## src/rtl/kmul_pkg.sv

```systemverilog
// Shared widths and defaults for the Karatsuba multiplier stream adapter.
package kmul_pkg;

   localparam int TAG_WIDTH_DEF = 4;

   function automatic int prod_w(input int width);
      return 2 * width;
   endfunction

   // Credit counters must hold the value DEPTH itself, hence the extra bit.
   function automatic int cnt_w(input int depth);
      return $clog2(depth) + 1;
   endfunction

endpackage

```

## src/rtl/kmul_sync_fifo.sv

```systemverilog
// First-word-fall-through synchronous FIFO with registered occupancy count.
module kmul_sync_fifo
   import kmul_pkg::*;
#(
   parameter int DATA_W = 64,
   parameter int DEPTH  = 8
) (
   input  logic                      clk,
   input  logic                      reset,
   input  logic                      push_i,
   input  logic [DATA_W-1:0]         wdata_i,
   input  logic                      pop_i,
   output logic [DATA_W-1:0]         rdata_o,
   output logic                      valid_o,
   output logic [cnt_w(DEPTH)-1:0]   count_o
);

   localparam int PTR_W = $clog2(DEPTH);
   localparam int CW    = cnt_w(DEPTH);

   logic [DATA_W-1:0] mem_q [DEPTH];
   logic [PTR_W-1:0]  wr_q, wr_d, rd_q, rd_d;
   logic [CW-1:0]     count_q, count_d;
   logic              pop_ok, push_ok;

   assign pop_ok  = pop_i && (count_q != '0);
   // A push into a full FIFO is only accepted when the head leaves in the same cycle.
   assign push_ok = push_i && ((count_q != CW'(DEPTH)) || pop_ok);

   always_comb begin
      wr_d    = wr_q;
      rd_d    = rd_q;
      count_d = count_q;
      if (push_ok) wr_d = wr_q + PTR_W'(1);
      if (pop_ok)  rd_d = rd_q + PTR_W'(1);
      case ({push_ok, pop_ok})
         2'b10:   count_d = count_q + CW'(1);
         2'b01:   count_d = count_q - CW'(1);
         default: count_d = count_q;
      endcase
   end

   always_ff @(posedge clk) begin
      if (!reset) begin
         wr_q    <= '0;
         rd_q    <= '0;
         count_q <= '0;
      end else begin
         wr_q    <= wr_d;
         rd_q    <= rd_d;
         count_q <= count_d;
      end
   end

   always_ff @(posedge clk) begin
      if (push_ok) mem_q[wr_q] <= wdata_i;
   end

   assign rdata_o = mem_q[rd_q];
   assign valid_o = (count_q != '0);
   assign count_o = count_q;

endmodule

```

## src/rtl/kmul_stream_adapter.sv

```systemverilog
// Valid/ready wrapper around a fixed-latency multiplier with credit-protected output FIFO.
// Optional sideband tags travel with each op when KMUL_ADAPTER_TAG_EN is defined.
module kmul_stream_adapter
   import kmul_pkg::*;
#(
   parameter int WIDTH      = 32,
   parameter int FIFO_DEPTH = 8,
   parameter int TAG_WIDTH  = TAG_WIDTH_DEF
) (
   input  logic                     clk,
   input  logic                     reset,
   input  logic [WIDTH-1:0]         in_a,
   input  logic [WIDTH-1:0]         in_b,
`ifdef KMUL_ADAPTER_TAG_EN
   input  logic [TAG_WIDTH-1:0]     in_tag,
`endif
   input  logic                     in_valid,
   output logic                     in_ready,
   output logic [WIDTH-1:0]         mul_a,
   output logic [WIDTH-1:0]         mul_b,
   output logic                     mul_valid,
   input  logic [prod_w(WIDTH)-1:0] mul_product,
   input  logic                     mul_pvalid,
   output logic [prod_w(WIDTH)-1:0] out_product,
`ifdef KMUL_ADAPTER_TAG_EN
   output logic [TAG_WIDTH-1:0]     out_tag,
`endif
   output logic                     out_valid,
   input  logic                     out_ready,
   output logic                     err_unexpected
);

   localparam int PW = prod_w(WIDTH);
   localparam int CW = cnt_w(FIFO_DEPTH);
`ifdef KMUL_ADAPTER_TAG_EN
   localparam int TAG_EN = 1;
`else
   localparam int TAG_EN = 0;
`endif
   localparam int OUT_W = PW + TAG_EN * TAG_WIDTH;

   logic [CW-1:0]    in_flight_q, in_flight_d, fifo_count;
   logic [CW:0]      credits_used;
   logic [WIDTH-1:0] mul_a_q, mul_a_d, mul_b_q, mul_b_d;
   logic             mul_valid_q, err_q, err_d;
   logic             issue, capture, spurious, pop;
   logic [OUT_W-1:0] fifo_wdata, fifo_rdata;

   // Every slot is either in the multiplier pipe or in the FIFO; both terms are registered.
   assign credits_used = {1'b0, in_flight_q} + {1'b0, fifo_count};
   assign in_ready     = credits_used < (CW+1)'(FIFO_DEPTH);

   assign issue    = in_valid && in_ready;
   assign capture  = mul_pvalid && (in_flight_q != '0);
   assign spurious = mul_pvalid && (in_flight_q == '0);
   assign pop      = out_valid && out_ready;

   always_comb begin
      in_flight_d = in_flight_q;
      mul_a_d     = mul_a_q;
      mul_b_d     = mul_b_q;
      err_d       = err_q || spurious;
      if (issue && !capture)      in_flight_d = in_flight_q + CW'(1);
      else if (capture && !issue) in_flight_d = in_flight_q - CW'(1);
      if (issue) begin
         mul_a_d = in_a;
         mul_b_d = in_b;
      end
   end

   always_ff @(posedge clk) begin
      if (!reset) begin
         in_flight_q <= '0;
         mul_a_q     <= '0;
         mul_b_q     <= '0;
         mul_valid_q <= 1'b0;
         err_q       <= 1'b0;
      end else begin
         in_flight_q <= in_flight_d;
         mul_a_q     <= mul_a_d;
         mul_b_q     <= mul_b_d;
         mul_valid_q <= issue;
         err_q       <= err_d;
      end
   end

   assign mul_a          = mul_a_q;
   assign mul_b          = mul_b_q;
   assign mul_valid      = mul_valid_q;
   assign err_unexpected = err_q;

`ifdef KMUL_ADAPTER_TAG_EN
   logic [TAG_WIDTH-1:0] tag_head;
   logic                 tag_vld;

   // Tags queue in issue order; the in-order multiplier lets the head pair with each product.
   kmul_sync_fifo #(.DATA_W(TAG_WIDTH), .DEPTH(FIFO_DEPTH)) u_tag_fifo (
      .clk     (clk),
      .reset   (reset),
      .push_i  (issue),
      .wdata_i (in_tag),
      .pop_i   (capture),
      .rdata_o (tag_head),
      .valid_o (tag_vld),
      .count_o ()
   );

   assign fifo_wdata = {(tag_vld ? tag_head : '0), mul_product};
   assign out_tag    = fifo_rdata[PW +: TAG_WIDTH];
`else
   assign fifo_wdata = mul_product;
`endif

   kmul_sync_fifo #(.DATA_W(OUT_W), .DEPTH(FIFO_DEPTH)) u_out_fifo (
      .clk     (clk),
      .reset   (reset),
      .push_i  (capture),
      .wdata_i (fifo_wdata),
      .pop_i   (pop),
      .rdata_o (fifo_rdata),
      .valid_o (out_valid),
      .count_o (fifo_count)
   );

   assign out_product = fifo_rdata[PW-1:0];

endmodule
```

## config.mk

```make
export PLATFORM = asap7
export DESIGN_NAME = kmul_stream_adapter
export DESIGN_NICKNAME = d
export VERILOG_FILES = /design/src/rtl/kmul_pkg.sv /design/src/rtl/kmul_sync_fifo.sv /design/src/rtl/kmul_stream_adapter.sv
export SDC_FILE = /design/constraint.sdc
export NUM_CORES = 1
export LEC_CHECK = 0
export BUFFER_PORTS_ARGS = -buffer_cell BUFx2_ASAP7_75t_R
export CAP_MARGIN = 5
export CORE_MARGIN = 1
export CORE_UTILIZATION = 39
export CORNER = WC
export CTS_CLUSTER_SIZE = 28
export DETAILED_ROUTE_END_ITERATION = 6
export GPL_TIMING_DRIVEN = 0
export PLACE_DENSITY = 0.7
export SYNTH_ARGS = -nofsm -noshare
export SYNTH_HDL_FRONTEND = slang
export SYNTH_SLANG_ARGS = --single-unit
```

## constraint.sdc

```tcl
# times in ps, capacitances in fF
create_clock -name clk -period 900 [get_ports clk]
set_clock_uncertainty 15 [all_clocks]
set_input_delay 180 -clock clk [delete_from_list [all_inputs] [get_ports clk]]
set_output_delay 180 -clock clk [all_outputs]
set_load 1 [all_outputs]
```

==> impl_metrics.toml, run 1 <==
[sta]
drv_slew = 0
hold-worst-slack_ps = 78.8
slew_headroom = 0.278
fin_crit_sh = 0.889
grt_setup_unrepaired = "false"
setup_viol = 0
clock.fmax_mhz = 1250
hold_viol = 0
finalSetupTns_ps = 0
worstMarginPinSlew_ps = 231
period_minus_slack_ps = 800

[pwr]
p_leak_nw = 5490
power_density_mw_per_mm2 = 6080
ir_worst_vdd_v = 0.00232

[clock_tree]
cts_num_sinks = 595
cts_setup_buffers = 0
cts_resized = 0
clockRootBuffer = "BUFx8"
cts_hold_buf = 0
cts.clk_slew.worst_paths_ps = 27
cts_tree = "built"
clockBufferDepth = 3
h-tree-depth = 2
cts_buffers = 36
clock_latency_ps = 134

[worst_setup_path]
crit_path_cell_trace = "BUFx2 -> BUFx2 -> BUFx2 -> NAND2x1 -> OA211x2 -> OR3x1 -> OA21x2 -> BUFx2"
max_stage_delay_ps = 87
r2r_slack_ps = 318
crit_top_cell = "BUFx2"
required_ps = 705
criticalPathCategory = "register to primary output"
cp-start-kind = "register"
crit_slowest_cell = "BUFx2"
critPathMaxFanout = 10
arrival_ps = 605
crit_path_end_kind = "primary output"

[cells_and_area]
fin_nets = 3556
drive_gt1_frac = 0.381
syn_to_final_growth_pct = 10.7
antennaDiodeCount = 0
layout_commonest_cell = "DFFHQNx1"
layout_common_cells = "DFFHQNx1 (595), BUFx2 (491), NAND2x1 (453)"

[route]
route.detailed.drc = 0
first_pass_iters = 4
wl_m2_mm = 3.65
dr_wl_m4_um = 899
wl_per_cell_um = 2.43
wl_m3_mm = 4.28
postRouteAntennaNets = 0
vias = 27200
drt_iter0_markers = 484
avgViaCountPerCell = 7.27
drt-total-wl_mm = 9.08

[placed_design]
gp_congestion = 0.576
numPortBuffers = 263
place_hpwl_mm = 6.60

[synth]
ys_ff_latch = 595
synth-seq-area-share = 0.436
yosys.area.top_type_share = 0.436
syn_inst = 3120
synth_fp_nets = 3255
syn_avg_cell_area_um2 = 0.127
synth_warnings = 1
synth_area_leaders = "DFFHQNx1 (44%), NAND2x1 (10%), AO21x1 (8.5%)"
ys_types = 33
synth_area_leader_cell = "DFFHQNx1"
netlist_area_um2 = 398

[global_routing]
globalRouteOverflowTotal = 0
grtUsageTotal = 0.0930
grt_pass1_wl_mm = 13.7
grt_start_max_net_pins = 24
grt_pass1_vias = 24800

[die]
dieArea_mm2 = 0.00115
core_area_mm2 = 0.00101
die_y_um = 33.9
rows = 117
io_pins = 265
start_util = 0.395
die_x_um = 33.9

[status]
outcome = "completed"

[worst_hold_path]
hold_class = "input pin to register"

[flow_run]
cap_viol_max_count = 0
==> synthesized netlist by cell type <==
cell type and instances:
NOR2x2 1, AND3x1 7, AO21x2 4, XOR2x2 2, AND2x2 12, INVx2 1, BUFx12f 1, NAND2x1 453
BUFx3 39, AOI211x1 2, OA21x2 322, OR2x2 67, AOI221x1 1, AND4x1 4, OR3x1 68, FAx1 2
AO211x2 1, OR4x1 6, AND4x2 5, XNOR2x2 4, BUFx4f 16, DFFHQNx1 595, BUFx6f 32, OAI22x1 1
NOR2x1 259, OA211x2 258, OAI21x1 69, INVx8 1, NAND3x1 2, BUFx2 222, INVx1 274, AOI21x1 2
AO21x1 387
==> power breakdown <==
group | switching, mW | internal [mW] | total [mW]
combinational | 0.505 | 0.670 | 1.18
clock | 0.219 | 0.248 | 0.468
sequential | 0.112 | 0.918 | 1.03
total | 0.836 | 1.84 | 2.68
==> flip-flops by register name, indices dropped and copies added, names as in the netlist, 3 cells and up, named ones only <==
name,cells
in_flight_q,4
mul_a,32
mul_b,32
u_out_fifo.count_o,4
u_out_fifo.mem_q,512
u_out_fifo.rd_q,3
u_out_fifo.wr_q,3
==> metrics by stage <==
step	std cells	power, mW	util	cell area (um2)	setup slack (ps)
after CTS	3740	2.69	0.437	440	96.8
after floorplan	3120	1.98	-	398	335
after detailed placement	3676	2.23	0.423	425	245
after global placement	3676	2.23	0.423	425	246
after global routing	3740	2.77	0.437	440	76.8
final	3740	2.68	0.437	440	99.7
==> cell type report <==
cell class,instances,area (um2)
buffer,310,26.4
clock buffer,56,13.7
clock inverter,8,0.991
fill,5072,566
inverter,276,12.2
multi-input combinational,1939,186
sequential,595,174
tap,293,8.54
timing repair buffer,263,19.2
==> kinds of logic (layout without fill, tap and decap cells) <==
family                   Yosys count  in the layout  share of synthesized area
buffers and inverters            586            913                     0.0970
AO/OA/AOI/OAI                   1047           1047                      0.268
AND/OR/NAND/NOR                  884            884                      0.196
flip-flops                       595            595                      0.436
XOR/XNOR                           6              6                    0.00242
adder cells (fa/ha/maj)            2              2                    0.00103
==> worst max-delay path, delay by kind of cell (launching register included) <==
| family | cells | cell delay (ps) |
|---|---|---|
| buf+inv | 4 | 225 |
| compound gates | 2 | 91 |
| flops | 1 | 78 |
| simple gates | 2 | 74 |
==> metal layers <==
layer	track usage	vias up	share of wire
M1	-	10800	-
M2	0.216	15000	0.40
M3	0.186	1238	0.47
M4	0.0339	179	0.099
M5	0.0177	6	0.026
M6	0	0	0
M7	0	-	0
==> path summary, 6_finish.rpt <==
check | cells after the start | from | to
max | 8 | register | out_product[55]
min | 2 | mul_product[15] | u_out_fifo.mem_q[4][15]$_DFFE_PP_
max reg2reg | 11 | in_flight_q[0]$_SDFFE_PN0P_ | u_out_fifo.count_o[2]$_SDFFE_PN0P_
min reg2reg | 2 | u_out_fifo.rd_q[1]$_SDFFE_PN0P_ | register
No activity file was read; power rests on OpenSTA's default activity.
==> run 2: changes to the inputs <==
--- a/config.mk
+++ b/config.mk
@@ -13,7 +13,6 @@
 export CTS_CLUSTER_SIZE = 28
 export DETAILED_ROUTE_END_ITERATION = 6
 export GPL_TIMING_DRIVEN = 0
-export PLACE_DENSITY = 0.7
 export SYNTH_ARGS = -nofsm -noshare
 export SYNTH_HDL_FRONTEND = slang
 export SYNTH_SLANG_ARGS = --single-unit
==> run 2 against run 1 <==
Effect of this change: wire length rose by 2.8%; setup slack got worse by 0.33 ps; sequential share of layout area fell by 0.081 points; largest cell class unchanged; largest power group unchanged; register-to-register slack barely moved.
==> impl_metrics.toml, run 2 (synthesized netlist as in run 1, its figures left out) <==
[status]
outcome = "completed"

[route]
avgViaCountPerCell = 7.25
route.detailed.drc = 0
vias = 27100
wl_per_cell_um = 2.50
first_pass_iters = 4
postRouteAntennaNets = 0
drt_iter0_markers = 484
drt-total-wl_mm = 9.33

[sta]
fin_crit_sh = 0.890
hold_viol = 0
worstMarginPinSlew_ps = 255
slew_headroom = 0.205
grt_setup_unrepaired = "false"
finalSetupTns_ps = 0
clock.fmax_mhz = 1250
period_minus_slack_ps = 801
drv_slew = 0
hold-worst-slack_ps = 77.9
setup_viol = 0

[global_routing]
globalRouteOverflowTotal = 0
grt_pass1_vias = 24500
grt_start_max_net_pins = 24
grt_pass1_wl_mm = 13.8
grtUsageTotal = 0.0951

[worst_setup_path]
crit_slowest_cell = "INVx1"
crit_top_cell = "BUFx2"
critPathMaxFanout = 10
r2r_slack_ps = 319
arrival_ps = 606
crit_path_cell_trace = "BUFx2 -> INVx1 -> BUFx2 -> OA211x2 -> AO21x1 -> OA21x2 -> BUFx2"
ff2ff_path_depth = 11
cp-start-kind = "register"
criticalPathCategory = "register to primary output"
required_ps = 705
crit_family = "buffers and inverters"
max_stage_delay_ps = 93
critPathBufInv = 4
timing.rr.end = "u_out_fifo.count_o[2]$_SDFFE_PN0P_"
rr_startpoint = "in_flight_q[0]$_SDFFE_PN0P_"
crit_path_end_kind = "primary output"

[cells_and_area]
fillers = 5326
largest_reg_flops = 512
multi_input_area_um2 = 186
regArea_um2 = 174
syn_to_final_growth_pct = 10.9
drive_gt1_frac = 0.381
layout_commonest_cell = "DFFHQNx1"
regMostFlops = "u_out_fifo.mem_q"
utilization = 0.438
fin_nets = 3557
final_area_um2 = 441
layout_common_cells = "DFFHQNx1 (595), BUFx2 (488), NAND2x1 (453)"
antennaDiodeCount = 0

[flow_run]
cap_viol_max_count = 0

[clock_tree]
cts.clk_slew.worst_paths_ps = 26
h-tree-depth = 2
clockRootBuffer = "BUFx8"
cts_tree = "built"
cts_buffers = 37
cts_setup_buffers = 0
cts_num_sinks = 595
clock_latency_ps = 135
cts_resized = 0
clockBufferDepth = 3
cts_hold_buf = 0

[pwr]
seqPwrFrac = 0.383
p_leak_nw = 5510
power_density_mw_per_mm2 = 6110
ir_worst_vdd_v = 0.00252
p_int_mw = 1.85
p_comb_frac = 0.437
p_clk_frac = 0.181
power_switching_mw = 0.839
switching_share = 0.311

[placed_design]
placed_cell_area_um2 = 425
gp_congestion = 0.565
place_hpwl_mm = 6.73
numPortBuffers = 263

[die]
io_pins = 265
start_util = 0.395
dieArea_mm2 = 0.00115
die_x_um = 33.9
rows = 117
die_y_um = 33.9
core_area_mm2 = 0.00101

[worst_hold_path]
hold_class = "input pin to register"
hold_end = "u_out_fifo.mem_q[6][18]$_DFFE_PP_"
hold_depth = 2
min_from = "mul_product[18]"
==> run 2: final cells by class <==
class | count | area share
Inverter | 276 | 0.0276
Clock buffer | 50 | 0.0319
Clock inverter | 12 | 0.00341
Sequential cell | 595 | 0.393
Buffer | 310 | 0.0598
Timing Repair Buffer | 263 | 0.0435
Tap cell | 293 | 0.0194
Multi-Input combinational cell | 1939 | 0.421
==> run 2: worst register-to-register path: stages (launching register included) <==
cell,delay [ps]
DFFHQNx1,109
AND4x2,93
NOR2x2,30
OR2x2,44
BUFx12f,30
INVx8,10
FAx1,32
FAx1,89
INVx1,25
NAND2x1,15
OA211x2,56
BUFx6f,27
==> run 2: through the flow <==
stage | std cells | setup WS, ps | total power [mW]
2_1_floorplan | 3120 | 335 | 1.98
3_3_place_gp | 3676 | 237 | 2.23
3_5_place_dp | 3676 | 236 | 2.23
4_1_cts | 3738 | 84.9 | 2.71
5_1_grt | 3738 | 64.5 | 2.80
6_report | 3738 | 99.3 | 2.70
==> run 2: worst max path at each step <==
| stage | cells after the start | endpoint | startpoint | slack, ps |
|---|---|---|---|---|
| finish | 7 | out_product[61] | register | 99 |
| global route | 7 | out_product[61] | register | 64 |
| CTS | 7 | out_product[61] | register | 85 |
| detailed placement | 7 | out_product[61] | register | 236 |
| global placement | 7 | out_product[61] | register | 237 |
| floorplan | 11 | u_out_fifo.count_o[2]$_SDFFE_PN0P_ | mul_pvalid | 335 |
==> run 2: power groups by stage <==
stage / Sequential [mW] / Clock (mW) / Combinational, mW
floorplan: 1.04 / 0 / 0.941
global placement: 1.05 / 0 / 1.18
detailed placement: 1.05 / 0 / 1.18
CTS: 1.03 / 0.493 / 1.19
global route: 1.04 / 0.512 / 1.24
finish: 1.03 / 0.487 / 1.18
==> run 2: routing by layer <==
metal / vias up / track usage / routed length, um
M1: 10800 / - / -
M2: 15000 / 0.229 / 3990
M3: 1104 / 0.188 / 4340
M4: 188 / 0.0312 / 785
M5: 4 / 0.0155 / 214
M6: 0 / 0 / 7
M7: - / 0 / 0
==> run 3: changes to the inputs <==
--- a/config.mk
+++ b/config.mk
@@ -7,12 +7,15 @@
 export LEC_CHECK = 0
 export BUFFER_PORTS_ARGS = -buffer_cell BUFx2_ASAP7_75t_R
 export CAP_MARGIN = 5
+export CELL_PAD_IN_SITES_DETAIL_PLACEMENT = 1
+export CELL_PAD_IN_SITES_GLOBAL_PLACEMENT = 1
 export CORE_MARGIN = 1
-export CORE_UTILIZATION = 39
+export CORE_UTILIZATION = 40
 export CORNER = WC
 export CTS_CLUSTER_SIZE = 28
 export DETAILED_ROUTE_END_ITERATION = 6
 export GPL_TIMING_DRIVEN = 0
+export PLACE_DENSITY_LB_ADDON = 0.1
 export SYNTH_ARGS = -nofsm -noshare
 export SYNTH_HDL_FRONTEND = slang
 export SYNTH_SLANG_ARGS = --single-unit
==> run 3 against run 2 <==
Effect of this change: cell count grew 0.16%; die area shrank 2.3%; global-route usage grew 1.2 points; count of clock-buffer cells in the layout grew 13; critical endpoint is now out_product[5]; critical path depth is the same; clock power grew 4%; register-to-register slack gained 3 ps; hold slack lost 1.3 ps; via count grew 2.4%; wire length grew 9.3%; critical path type unchanged; sequential share of layout area shrank 0.062 points.
==> impl_metrics.toml, run 3 (synthesized netlist as in run 1, its figures left out) <==
[route]
wl_per_cell_um = 2.72
postRouteAntennaNets = 0
wl_m2_mm = 4.19
avgViaCountPerCell = 7.41
drt-total-wl_mm = 10.2
wl_m3_mm = 5.07
drt_iter0_markers = 446
vias = 27700
first_pass_iters = 4
dr_wl_m4_um = 634
route.detailed.drc = 0

[clock_tree]
cts_tree = "built"
clockRootBuffer = "BUFx8"
cts_hold_buf = 0
cts_num_sinks = 595
cts_resized = 0
clockBufferDepth = 3
cts_buffers = 38
h-tree-depth = 2
cts.clk_slew.worst_paths_ps = 23
cts_setup_buffers = 0
clock_latency_ps = 139

[die]
io_pins = 265
rows = 116
dieArea_mm2 = 0.00112
start_util = 0.403
die_x_um = 33.5
core_area_um2 = 986
die_y_um = 33.5

[status]
outcome = "completed"

[sta]
worstMarginPinSlew_ps = 246
finalSetupTns_ps = 0
hold-worst-slack_ps = 76.6
slew_headroom = 0.230
grt_setup_unrepaired = "false"
drv_slew = 0
setup_viol = 0
period_minus_slack_ps = 822
fin_crit_sh = 0.913
clock.fmax_mhz = 1220
hold_viol = 0

[cells_and_area]
layout_commonest_cell = "DFFHQNx1"
antennaDiodeCount = 0
drive_gt1_frac = 0.383
regArea_um2 = 174
regMostFlops = "u_out_fifo.mem_q"
largest_reg_flops = 512
layout_common_cells = "DFFHQNx1 (595), BUFx2 (496), NAND2x1 (453)"
syn_to_final_growth_pct = 11.1
fillers = 6319
fin_nets = 3558
multi_input_area_um2 = 186

[worst_setup_path]
crit_path_cell_trace = "BUFx2 -> BUFx2 -> NAND2x1 -> OA211x2 -> AO21x1 -> OA21x2 -> BUFx2"
critPathBufInv = 3
crit_path_end_kind = "primary output"
r2r_slack_ps = 323
arrival_ps = 627
max_stage_delay_ps = 102
critPathMaxFanout = 10
criticalPathCategory = "register to primary output"
crit_top_cell = "BUFx2"
crit_family = "buffers and inverters"
required_ps = 705
crit_slowest_cell = "DFFHQNx1"
cp-start-kind = "register"

[pwr]
ir_worst_vdd_v = 0.00235
p_leak_nw = 5530
power_density_mw_per_mm2 = 6180

[placed_design]
place_hpwl_mm = 7.57
gp_congestion = 0.558
numPortBuffers = 263

[worst_hold_path]
hold_class = "input pin to register"

[global_routing]
grtUsageTotal = 0.107
grt_pass1_wl_mm = 15.2
grt_start_max_net_pins = 24
globalRouteOverflowTotal = 0
grt_pass1_vias = 27300

[flow_run]
cap_viol_max_count = 0
## run 3: changes by cell type in the layout (fill, tap and decap cells not counted)
cell / change
INVx3: -4
BUFx16f: +4
BUFx24: -2
CKINVDCx6p67: -2
BUFx2: +8
BUFx4f: +3
CKINVDCx14: +1
## run 3: worst reg2reg max path, stage by stage, from the launching register on
cell and delay [ps]:
DFFHQNx1 112, AND4x2 94, NOR2x2 31, OR2x2 45, BUFx12f 30, INVx8 10, FAx1 32, FAx1 85
INVx1 24, NAND2x1 15, OA211x2 56, BUFx6f 27
## run 3: power breakdown
group	switching, mW	internal, mW	total [mW]	leakage [nW]
clock network	0.225	0.280	0.505	338
logic	0.517	0.670	1.19	3280
registers	0.114	0.918	1.03	1910
## run 3: path summary, 6_finish.rpt
path	startpoint	endpoint	depth (start not counted)
min reg2reg	u_out_fifo.mem_q[7][45]$_DFFE_PP_	u_out_fifo.mem_q[7][45]$_DFFE_PP_	2
max reg2reg	in_flight_q[0]$_SDFFE_PN0P_	u_out_fifo.count_o[2]$_SDFFE_PN0P_	11
max	register	out_product[5]	7
min	mul_product[7]	u_out_fifo.mem_q[6][7]$_DFFE_PP_	2
## run 3: per-stage QoR
stage / utilization / instance area (um2) / setup WS, ps / cells / total power, mW
after floorplan: - / 398 / 335 / 3120 / 1.98
after global placement: 0.431 / 425 / 223 / 3674 / 2.23
after detailed placement: 0.431 / 425 / 220 / 3674 / 2.25
after CTS: 0.448 / 442 / 69.1 / 3744 / 2.75
after global routing: 0.448 / 442 / 51.3 / 3744 / 2.83
final: 0.448 / 442 / 78.1 / 3744 / 2.73
## run 3: layer usage
| layer | GRT usage | share of wire | vias to the layer above |
|---|---|---|---|
| M1 | - | - | 10800 |
| M2 | 0.246 | 0.41 | 15600 |
| M3 | 0.228 | 0.50 | 1016 |
| M4 | 0.0237 | 0.062 | 252 |
| M5 | 0.0196 | 0.029 | 4 |
| M6 | 0 | 0.00020 | 0 |
| M7 | 0 | 0 | - |
## run 3: cell type report
cell class / count / share of cell area
multi-input cells: 1939 / 0.420
flip-flops and latches: 595 / 0.393
plain buffers: 310 / 0.0597
repair buffers: 263 / 0.0434
clock buffers: 63 / 0.0349
inverters: 276 / 0.0276
well taps: 291 / 0.0192
clock inverters: 7 / 0.00208
